===== src/rtl/mips_pkg.sv =====
// Shared encodings for the multicycle MIPS control path: state codes,
// opcodes and the PCSource/ALUSrcB/OpALU field values. The ALU decoder
// imports the same package so both ends agree on OpALU meanings.
package mips_pkg;

    typedef enum logic [3:0] {
        FETCH  = 4'd0,
        DECODE = 4'd1,
        MEMADR = 4'd2,
        MEMRD  = 4'd3,
        MEMWB  = 4'd4,
        MEMWR  = 4'd5,
        EXEC   = 4'd6,
        ALUWB  = 4'd7,
        BRANCH = 4'd8,
        JUMP   = 4'd9,
        ADDIEX = 4'd10,
        ADDIWB = 4'd11
    } state_t;

    localparam logic [5:0] OP_RTYPE = 6'b000000;
    localparam logic [5:0] OP_LW    = 6'b100011;
    localparam logic [5:0] OP_SW    = 6'b101011;
    localparam logic [5:0] OP_BEQ   = 6'b000100;
    localparam logic [5:0] OP_J     = 6'b000010;
    localparam logic [5:0] OP_ADDI  = 6'b001000;

    // OpALU to the ALU decoder; 2'b11 is never produced.
    localparam logic [1:0] ALUOP_ADD   = 2'b00;
    localparam logic [1:0] ALUOP_SUB   = 2'b01;
    localparam logic [1:0] ALUOP_FUNCT = 2'b10;

    localparam logic [1:0] SRCB_REG     = 2'b00;
    localparam logic [1:0] SRCB_FOUR    = 2'b01;
    localparam logic [1:0] SRCB_IMM     = 2'b10;
    localparam logic [1:0] SRCB_IMM_SH2 = 2'b11;

    localparam logic [1:0] PCSRC_ALU    = 2'b00;
    localparam logic [1:0] PCSRC_ALUOUT = 2'b01;
    localparam logic [1:0] PCSRC_JUMP   = 2'b10;

    typedef struct packed {
        logic       pc_write;
        logic       pc_write_cond;
        logic       ior_d;
        logic       mem_read;
        logic       mem_write;
        logic       mem_to_reg;
        logic       ir_write;
        logic       alu_src_a;
        logic       reg_write;
        logic       reg_dst;
        logic [1:0] pc_source;
        logic [1:0] alu_src_b;
        logic [1:0] op_alu;
    } ctrl_t;

    // States whose exit to FETCH completes (retires) an instruction.
    function automatic logic is_retire_state(input state_t s);
        return (s == MEMWB) || (s == MEMWR) || (s == ALUWB) ||
               (s == BRANCH) || (s == JUMP) || (s == ADDIWB);
    endfunction

endpackage


===== src/rtl/mips_control_fsm_if.sv =====
// Signal bundle between the control FSM and the multicycle datapath.
// Memory handshake: the FSM holds MemRead (FETCH/MEMRD) or MemWrite (MEMWR)
// and the address select steady until a cycle with mem_ready=1; that cycle
// completes the access and the FSM leaves the state on the next rising edge.
interface mips_control_fsm_if;
    logic [5:0]  opcode;
    logic        zero;
    logic        mem_ready;

    logic        PCWrite;
    logic        PCWriteCond;
    logic        IorD;
    logic        MemRead;
    logic        MemWrite;
    logic        MemtoReg;
    logic        IRWrite;
    logic        ALUSrcA;
    logic        RegWrite;
    logic        RegDst;
    logic [1:0]  PCSource;
    logic [1:0]  ALUSrcB;
    logic [1:0]  OpALU;

    logic [3:0]  state;
    logic        illegal_op;
    logic [31:0] instr_count;

    // Control FSM side. The zero flag is consumed by the datapath together
    // with PCWriteCond, so the FSM itself does not look at it.
    modport master (
        input  opcode, mem_ready,
        output PCWrite, PCWriteCond, IorD, MemRead, MemWrite, MemtoReg,
        output IRWrite, ALUSrcA, RegWrite, RegDst, PCSource, ALUSrcB, OpALU,
        output state, illegal_op, instr_count
    );

    // Datapath side.
    modport slave (
        output opcode, zero, mem_ready,
        input  PCWrite, PCWriteCond, IorD, MemRead, MemWrite, MemtoReg,
        input  IRWrite, ALUSrcA, RegWrite, RegDst, PCSource, ALUSrcB, OpALU,
        input  state, illegal_op, instr_count
    );
endinterface


===== src/rtl/mips_ctrl_decode.sv =====
// Pure combinational map from the current state (plus memory ready in the
// FETCH state) to the datapath control word. Anything a state does not set
// stays 0.
module mips_ctrl_decode
    import mips_pkg::*;
(
    input  state_t state,
    input  logic   rdy,
    output ctrl_t  ctrl
);

    // Per-state control word, all-zero default first.
    always_comb begin
        ctrl = '0;
        case (state)
            FETCH: begin
                ctrl.mem_read  = 1'b1;
                ctrl.alu_src_b = SRCB_FOUR;
                ctrl.op_alu    = ALUOP_ADD;
                ctrl.pc_source = PCSRC_ALU;
                ctrl.ir_write  = rdy;
                ctrl.pc_write  = rdy;
            end
            DECODE: begin
                ctrl.alu_src_b = SRCB_IMM_SH2;
                ctrl.op_alu    = ALUOP_ADD;
            end
            MEMADR, ADDIEX: begin
                ctrl.alu_src_a = 1'b1;
                ctrl.alu_src_b = SRCB_IMM;
                ctrl.op_alu    = ALUOP_ADD;
            end
            MEMRD: begin
                ctrl.mem_read = 1'b1;
                ctrl.ior_d    = 1'b1;
            end
            MEMWB: begin
                ctrl.reg_write  = 1'b1;
                ctrl.mem_to_reg = 1'b1;
            end
            MEMWR: begin
                ctrl.mem_write = 1'b1;
                ctrl.ior_d     = 1'b1;
            end
            EXEC: begin
                ctrl.alu_src_a = 1'b1;
                ctrl.alu_src_b = SRCB_REG;
                ctrl.op_alu    = ALUOP_FUNCT;
            end
            ALUWB: begin
                ctrl.reg_write = 1'b1;
                ctrl.reg_dst   = 1'b1;
            end
            BRANCH: begin
                ctrl.alu_src_a     = 1'b1;
                ctrl.alu_src_b     = SRCB_REG;
                ctrl.op_alu        = ALUOP_SUB;
                ctrl.pc_write_cond = 1'b1;
                ctrl.pc_source     = PCSRC_ALUOUT;
            end
            JUMP: begin
                ctrl.pc_write  = 1'b1;
                ctrl.pc_source = PCSRC_JUMP;
            end
            ADDIWB: begin
                ctrl.reg_write = 1'b1;
            end
            default: ctrl = '0;
        endcase
    end

endmodule


===== src/rtl/mips_control_fsm.sv =====
// Multicycle MIPS main control FSM. Moore-style outputs from the state
// register (FETCH's IRWrite/PCWrite also follow mem_ready), a retired
// instruction counter, and an illegal-opcode pulse from DECODE.
// CNT_W narrows the internal counter (zero-extended onto instr_count) so
// wrap-around can be exercised without 2^32 retirements; default is 32.
module mips_control_fsm
    import mips_pkg::*;
#(
    parameter bit MEM_WAIT_EN = 1'b1,
    parameter int CNT_W       = 32
) (
    input  logic                clk,
    input  logic                rst_n,
    mips_control_fsm_if.master  bus
);

    state_t             state_q;
    state_t             state_d;
    logic               rdy;
    logic               illegal;
    logic               retire;
    logic [CNT_W-1:0]   count_q;
    ctrl_t              ctrl;

    assign rdy = MEM_WAIT_EN ? bus.mem_ready : 1'b1;

    // State register; reset drops straight back to FETCH.
    always_ff @(posedge clk or negedge rst_n) begin
        if (!rst_n) begin
            state_q <= FETCH;
        end else begin
            state_q <= state_d;
        end
    end

    // Next state, illegal-opcode flag and retire strobe.
    always_comb begin
        state_d = FETCH;
        illegal = 1'b0;
        case (state_q)
            FETCH:  state_d = rdy ? DECODE : FETCH;
            DECODE: begin
                case (bus.opcode)
                    OP_LW, OP_SW: state_d = MEMADR;
                    OP_RTYPE:     state_d = EXEC;
                    OP_BEQ:       state_d = BRANCH;
                    OP_J:         state_d = JUMP;
                    OP_ADDI:      state_d = ADDIEX;
                    default: begin
                        state_d = FETCH;
                        illegal = 1'b1;
                    end
                endcase
            end
            MEMADR: state_d = (bus.opcode == OP_LW) ? MEMRD : MEMWR;
            MEMRD:  state_d = rdy ? MEMWB : MEMRD;
            MEMWB:  state_d = FETCH;
            MEMWR:  state_d = rdy ? FETCH : MEMWR;
            EXEC:   state_d = ALUWB;
            ALUWB:  state_d = FETCH;
            BRANCH: state_d = FETCH;
            JUMP:   state_d = FETCH;
            ADDIEX: state_d = ADDIWB;
            ADDIWB: state_d = FETCH;
            default: state_d = FETCH;
        endcase
        retire = is_retire_state(state_q) && (state_d == FETCH);
    end

    // Retired-instruction counter; wraps naturally at full scale.
    always_ff @(posedge clk or negedge rst_n) begin
        if (!rst_n) begin
            count_q <= '0;
        end else if (retire) begin
            count_q <= count_q + CNT_W'(1);
        end
    end

    mips_ctrl_decode u_decode (
        .state (state_q),
        .rdy   (rdy),
        .ctrl  (ctrl)
    );

    // While reset is low, every write/strobe control is held off; the
    // select fields keep their FETCH values from the decoder.
    assign bus.PCWrite     = rst_n & ctrl.pc_write;
    assign bus.PCWriteCond = rst_n & ctrl.pc_write_cond;
    assign bus.MemRead     = rst_n & ctrl.mem_read;
    assign bus.MemWrite    = rst_n & ctrl.mem_write;
    assign bus.IRWrite     = rst_n & ctrl.ir_write;
    assign bus.RegWrite    = rst_n & ctrl.reg_write;
    assign bus.IorD        = ctrl.ior_d;
    assign bus.MemtoReg    = ctrl.mem_to_reg;
    assign bus.ALUSrcA     = ctrl.alu_src_a;
    assign bus.RegDst      = ctrl.reg_dst;
    assign bus.PCSource    = ctrl.pc_source;
    assign bus.ALUSrcB     = ctrl.alu_src_b;
    assign bus.OpALU       = ctrl.op_alu;

    assign bus.state       = state_q;
    assign bus.illegal_op  = rst_n & illegal;
    assign bus.instr_count = 32'(count_q);

endmodule


===== src/flat_wrapper.sv =====
// flat-port wrapper written by rule: the top's interface ports become plain ports
module mips_control_fsm_flat import mips_pkg::*;
#(
    parameter bit MEM_WAIT_EN = 1'b1,
    parameter int CNT_W       = 32
)
  (clk, rst_n, bus_opcode, bus_mem_ready, bus_PCWrite, bus_PCWriteCond, bus_IorD, bus_MemRead, bus_MemWrite, bus_MemtoReg, bus_IRWrite, bus_ALUSrcA, bus_RegWrite, bus_RegDst, bus_PCSource, bus_ALUSrcB, bus_OpALU, bus_state, bus_illegal_op, bus_instr_count);
  mips_control_fsm_if bus_i ();
  input  logic clk;
  input  logic rst_n;
  input wire logic [$bits(bus_i.opcode)-1:0] bus_opcode;
  input wire logic [$bits(bus_i.mem_ready)-1:0] bus_mem_ready;
  output wire logic [$bits(bus_i.PCWrite)-1:0] bus_PCWrite;
  output wire logic [$bits(bus_i.PCWriteCond)-1:0] bus_PCWriteCond;
  output wire logic [$bits(bus_i.IorD)-1:0] bus_IorD;
  output wire logic [$bits(bus_i.MemRead)-1:0] bus_MemRead;
  output wire logic [$bits(bus_i.MemWrite)-1:0] bus_MemWrite;
  output wire logic [$bits(bus_i.MemtoReg)-1:0] bus_MemtoReg;
  output wire logic [$bits(bus_i.IRWrite)-1:0] bus_IRWrite;
  output wire logic [$bits(bus_i.ALUSrcA)-1:0] bus_ALUSrcA;
  output wire logic [$bits(bus_i.RegWrite)-1:0] bus_RegWrite;
  output wire logic [$bits(bus_i.RegDst)-1:0] bus_RegDst;
  output wire logic [$bits(bus_i.PCSource)-1:0] bus_PCSource;
  output wire logic [$bits(bus_i.ALUSrcB)-1:0] bus_ALUSrcB;
  output wire logic [$bits(bus_i.OpALU)-1:0] bus_OpALU;
  output wire logic [$bits(bus_i.state)-1:0] bus_state;
  output wire logic [$bits(bus_i.illegal_op)-1:0] bus_illegal_op;
  output wire logic [$bits(bus_i.instr_count)-1:0] bus_instr_count;
  assign bus_i.opcode = bus_opcode;
  assign bus_i.mem_ready = bus_mem_ready;
  assign bus_PCWrite = bus_i.PCWrite;
  assign bus_PCWriteCond = bus_i.PCWriteCond;
  assign bus_IorD = bus_i.IorD;
  assign bus_MemRead = bus_i.MemRead;
  assign bus_MemWrite = bus_i.MemWrite;
  assign bus_MemtoReg = bus_i.MemtoReg;
  assign bus_IRWrite = bus_i.IRWrite;
  assign bus_ALUSrcA = bus_i.ALUSrcA;
  assign bus_RegWrite = bus_i.RegWrite;
  assign bus_RegDst = bus_i.RegDst;
  assign bus_PCSource = bus_i.PCSource;
  assign bus_ALUSrcB = bus_i.ALUSrcB;
  assign bus_OpALU = bus_i.OpALU;
  assign bus_state = bus_i.state;
  assign bus_illegal_op = bus_i.illegal_op;
  assign bus_instr_count = bus_i.instr_count;
  mips_control_fsm #(.MEM_WAIT_EN(MEM_WAIT_EN), .CNT_W(CNT_W)) u_core (.clk(clk), .rst_n(rst_n), .bus(bus_i));
endmodule

===== config.mk =====
export PLATFORM = asap7
export DESIGN_NAME = mips_control_fsm_flat
export DESIGN_NICKNAME = d
export VERILOG_FILES = /design/src/rtl/mips_pkg.sv /design/src/rtl/mips_control_fsm_if.sv /design/src/rtl/mips_ctrl_decode.sv /design/src/rtl/mips_control_fsm.sv /design/src/flat_wrapper.sv
export SDC_FILE = /design/constraint.sdc
export NUM_CORES = 1
export LEC_CHECK = 0
export BUFFER_PORTS_ARGS = -buffer_cell BUFx2_ASAP7_75t_R
export CAP_MARGIN = 40
export CORE_MARGIN = 1
export CORE_UTILIZATION = 41
export CORNER = BC
export CTS_BUF_LIST = BUFx4_ASAP7_75t_R BUFx8_ASAP7_75t_R
export DETAILED_ROUTE_END_ITERATION = 16
export GPL_TIMING_DRIVEN = 0
export PLACE_DENSITY = 0.64
export SYNTH_ARGS = -nofsm -noshare
export SYNTH_HDL_FRONTEND = slang
export SYNTH_SLANG_ARGS = --single-unit

===== constraint.sdc =====
# times in ps, capacitances in fF
create_clock -name clk -period 275 [get_ports clk]
set_input_delay 27.5 -clock clk [delete_from_list [all_inputs] [get_ports clk]]
set_output_delay 27.5 -clock clk [all_outputs]
set_load 1 [all_outputs]

==> metrics.log <==
[metrics] Unique masters post-synth: 27
[metrics] layout-stage area growth over the synthesis result: 25.9%
[metrics] Resized cells post-CTS: 0
[metrics] instance count of the mapped netlist: 252
[metrics] area of the core: 80.8 µm²
[metrics] M2 routed wirelength after detailed routing: 254 µm
[metrics] WP data required: 303 ps
[metrics] final weighted congestion in routability-driven placement: 0.522
[metrics] half-perimeter wire length after detailed placement: 526 µm
[metrics] post-CTS clock slew at the launch and capture registers of the worst setup and hold paths: 16 ps
[metrics] delay contributed by the slowest stage of the critical path: 50 ps
[metrics] RSZ-0062 raised after global routing: false
[metrics] Worst Clk Skew: 2.08 ps
[metrics] M4 wire len: 68 µm
[metrics] fraction of layout cells with a size suffix above 1: 37.0%
[metrics] maximum level of the CTS H-tree: 2
[metrics] #FFs+latches synth: 36
[metrics] commonest non-fill, non-tap cell in the layout: BUFx2
[metrics] synth warn: 1
[metrics] share of synthesized area occupied by flip-flops and latches: 39.8%
[metrics] slew margin rel.: 57.4%
[metrics] row count: 33
[metrics] post-route minimum period: 268 ps
[metrics] compound-cell area share of the yosys netlist: 5.69%
[metrics] DR iter-0 viols: 43
[metrics] final setup violation count: 0
[metrics] DRC violation count after routing: 0
[metrics] Avg Cell Area, Syn: 0.136 µm²
[metrics] maximum clock frequency: 3.73 GHz
[metrics] Antenna Violating Nets Remaining: 0
[metrics] CTS Sinks: 36
[metrics] most common flop cell mapped by yosys: DFFASRHQNx1
[metrics] horizontal extent of the die: 11.1 µm
[metrics] total power: 786 µW
[metrics] cell with the largest stage delay on the worst path: DFFASRHQNx1
[metrics] count of buffers inserted at the top-level ports: 61
[metrics] class of the tightest hold or removal check: in2async
[metrics] async set or reset register ratio after synthesis: 100%
[metrics] most frequent cells in the layout: BUFx2, INVx1, DFFASRHQNx1, TIEHIx1, XNOR2x2
[metrics] final period utilization: 97.5%
[metrics] die area: 124 µm²
[metrics] final net count: 365
[metrics] vias in the first global route: 2,566
[metrics] GRT Total Usage: 6.94%
[metrics] drt total wl: 694 µm
[metrics] Leakage Power: 26.0 nW
[metrics] initial standard-cell utilization of the core: 42.4%
[metrics] final hold violations: 0
[metrics] status: finished, final reports clean
[metrics] vias post-DR: 2,736
[metrics] Worst EP arrival: 296 ps
[metrics] number of vias per cell after detailed routing: 6.47
[metrics] post-synthesis share of cell area spent on full adders, half adders and majority gates: 0%
[metrics] area fraction in and, or, nand and nor cells after synthesis: 28.5%
[metrics] cts bufs inserted: 5
[metrics] n_diodes: 0
[metrics] number of max-cap violations: 0
[metrics] utilization after layout: 53.4%
[metrics] clock tree from TritonCTS: done
[metrics] main combinational cell family by area after synthesis: simple AND/OR/NAND/NOR gates
[metrics] worst setup path category: reg2reg
[metrics] global-route wire length before repair: 1140 µm
[metrics] power density relative to cell area: 18,200 nW/µm²
[metrics] overflow left after global routing: 0
[metrics] final slew viol count: 0
[metrics] maximum root-to-sink buffer count: 2
[metrics] first-pass iteration count of the detailed router: 3
[metrics] critical-path cell list: OR4x1 -> OR5x1 -> OR3x2 -> OR3x2 -> OR4x1 -> XNOR2x2
[metrics] sum of negative setup slack: 0 ps
[metrics] Post-CTS Hold Fix Bufs: 0
[metrics] Peak VDD IR: 4.73 mV
[metrics] xor/xnor cell area share of the yosys netlist: 16.7%
[metrics] highest net fanout along the worst path: 8
[metrics] insertion delay to the later sink of the worst-skew pair: 41 ps
[metrics] vertical die dimension: 11.1 µm
[metrics] fillers: 468
[metrics] Routed M3 length: 336 µm
[metrics] CTS Root Cell: BUFx4
[metrics] pin count of the biggest net entering global routing: 43
[metrics] Setup crit start kind: flop
[metrics] Setup Fix Bufs, Post-CTS: 1
[metrics] transition time of the tightest slew-check pin: 136 ps
[metrics] kind of end point of the critical path: flop
[metrics] Wirelength per Cell: 1.64 µm
[metrics] I/O Pins: 62
[metrics] Netlist Area Pre-Place: 34.3 µm²
synthesized netlist by cell type, types with 3 or more instances:
cell type | number | area share [%]
XOR2x2 | 3 | 1.4
AND2x2 | 8 | 2.0
NOR2x1 | 5 | 1.3
BUFx2 | 16 | 3.4
DFFASRHQNx1 | 36 | 40
AO21x1 | 7 | 1.8
OR3x1 | 21 | 5.4
INVx1 | 44 | 5.6
OR5x1 | 14 | 4.8
AND4x1 | 8 | 2.4
XNOR2x1 | 8 | 4.1
OA211x2 | 3 | 1.0
AND3x1 | 14 | 3.6
XNOR2x2 | 24 | 11
OR4x1 | 23 | 6.8
critical path, delay by kind of cell, from the launching register on:
family | cells | cell delay [ps]
xor+xnor | 1 | 21
flops | 1 | 50
simple gates | 5 | 181
state kept, by name (all words and copies together), names as in the netlist:
signal                  cells
u_core.bus.instr_count     32
u_core.bus.state            4
layer usage:
| metal | vias to the layer above | global-route usage [%] | share of wire (%) |
|---|---|---|---|
| M1 | 1031 | - | - |
| M6 | 0 | 0 | 0 |
| M7 | - | 0 | 0 |
| M3 | 178 | 13.6 | 48 |
| M4 | 43 | 2.16 | 9.8 |
| M2 | 1484 | 15.7 | 37 |
| M5 | 0 | 2.48 | 5.0 |
metrics by stage:
stage          setup slack (ps)  std cells  hold slack, ps  area, µm²
5_1_grt                    3.07        423            14.1       43.2
2_1_floorplan              18.6        287            10.6       35.8
3_3_place_gp               4.22        414            41.9       42.2
3_5_place_dp               2.95        414            42.4       42.2
6_report                   7.00        423            8.15       43.2
4_1_cts                    9.83        423            12.1       43.2
final cells by class:
| cell class | instances | area (µm²) | area share (%) |
|---|---|---|---|
| multi-input cells | 154 | 17.5 | 40.4 |
| flip-flops and latches | 36 | 13.6 | 31.6 |
| repair buffers | 62 | 4.53 | 10.5 |
| inverters | 45 | 1.98 | 4.59 |
| well taps | 66 | 1.92 | 4.46 |
| tie cells | 36 | 1.57 | 3.65 |
| plain buffers | 16 | 1.17 | 2.70 |
| clock buffers | 8 | 0.889 | 2.06 |
cell families (layout without fill, tap and decap cells):
| logic type | Yosys count | after routing |
|---|---|---|
| other | 1 | 36 |
| and+or+nand+nor | 101 | 101 |
| AOI/OAI and AO/OA | 18 | 18 |
| DFF | 36 | 36 |
| xor gates and xnor gates | 35 | 35 |
| buffers and inverters | 61 | 131 |
final timing paths:
path	cells after the start	startpoint	slack (ps)	to
max	6	u_core.bus.instr_count[2]	7	u_core.bus.instr_count[25]
min	1	rst_n	8	u_core.bus.instr_count[6]
max reg2reg	6	u_core.bus.instr_count[2]	7	u_core.bus.instr_count[25]
min reg2reg	2	u_core.bus.instr_count[31]	42	u_core.bus.instr_count[31]
max in group asynchronous	1	rst_n	237	u_core.bus.instr_count[21]
min in group clk	3	bus_opcode[5]	23	u_core.bus.state[1]
report_power, final:
group | total [mW] | internal [mW] | switching, mW
Clock | 0.140 | 0.0768 | 0.0627
Combinational | 0.341 | 0.186 | 0.155
Sequential | 0.305 | 0.258 | 0.0465
Note: power is estimated with default switching activity, not from simulation.
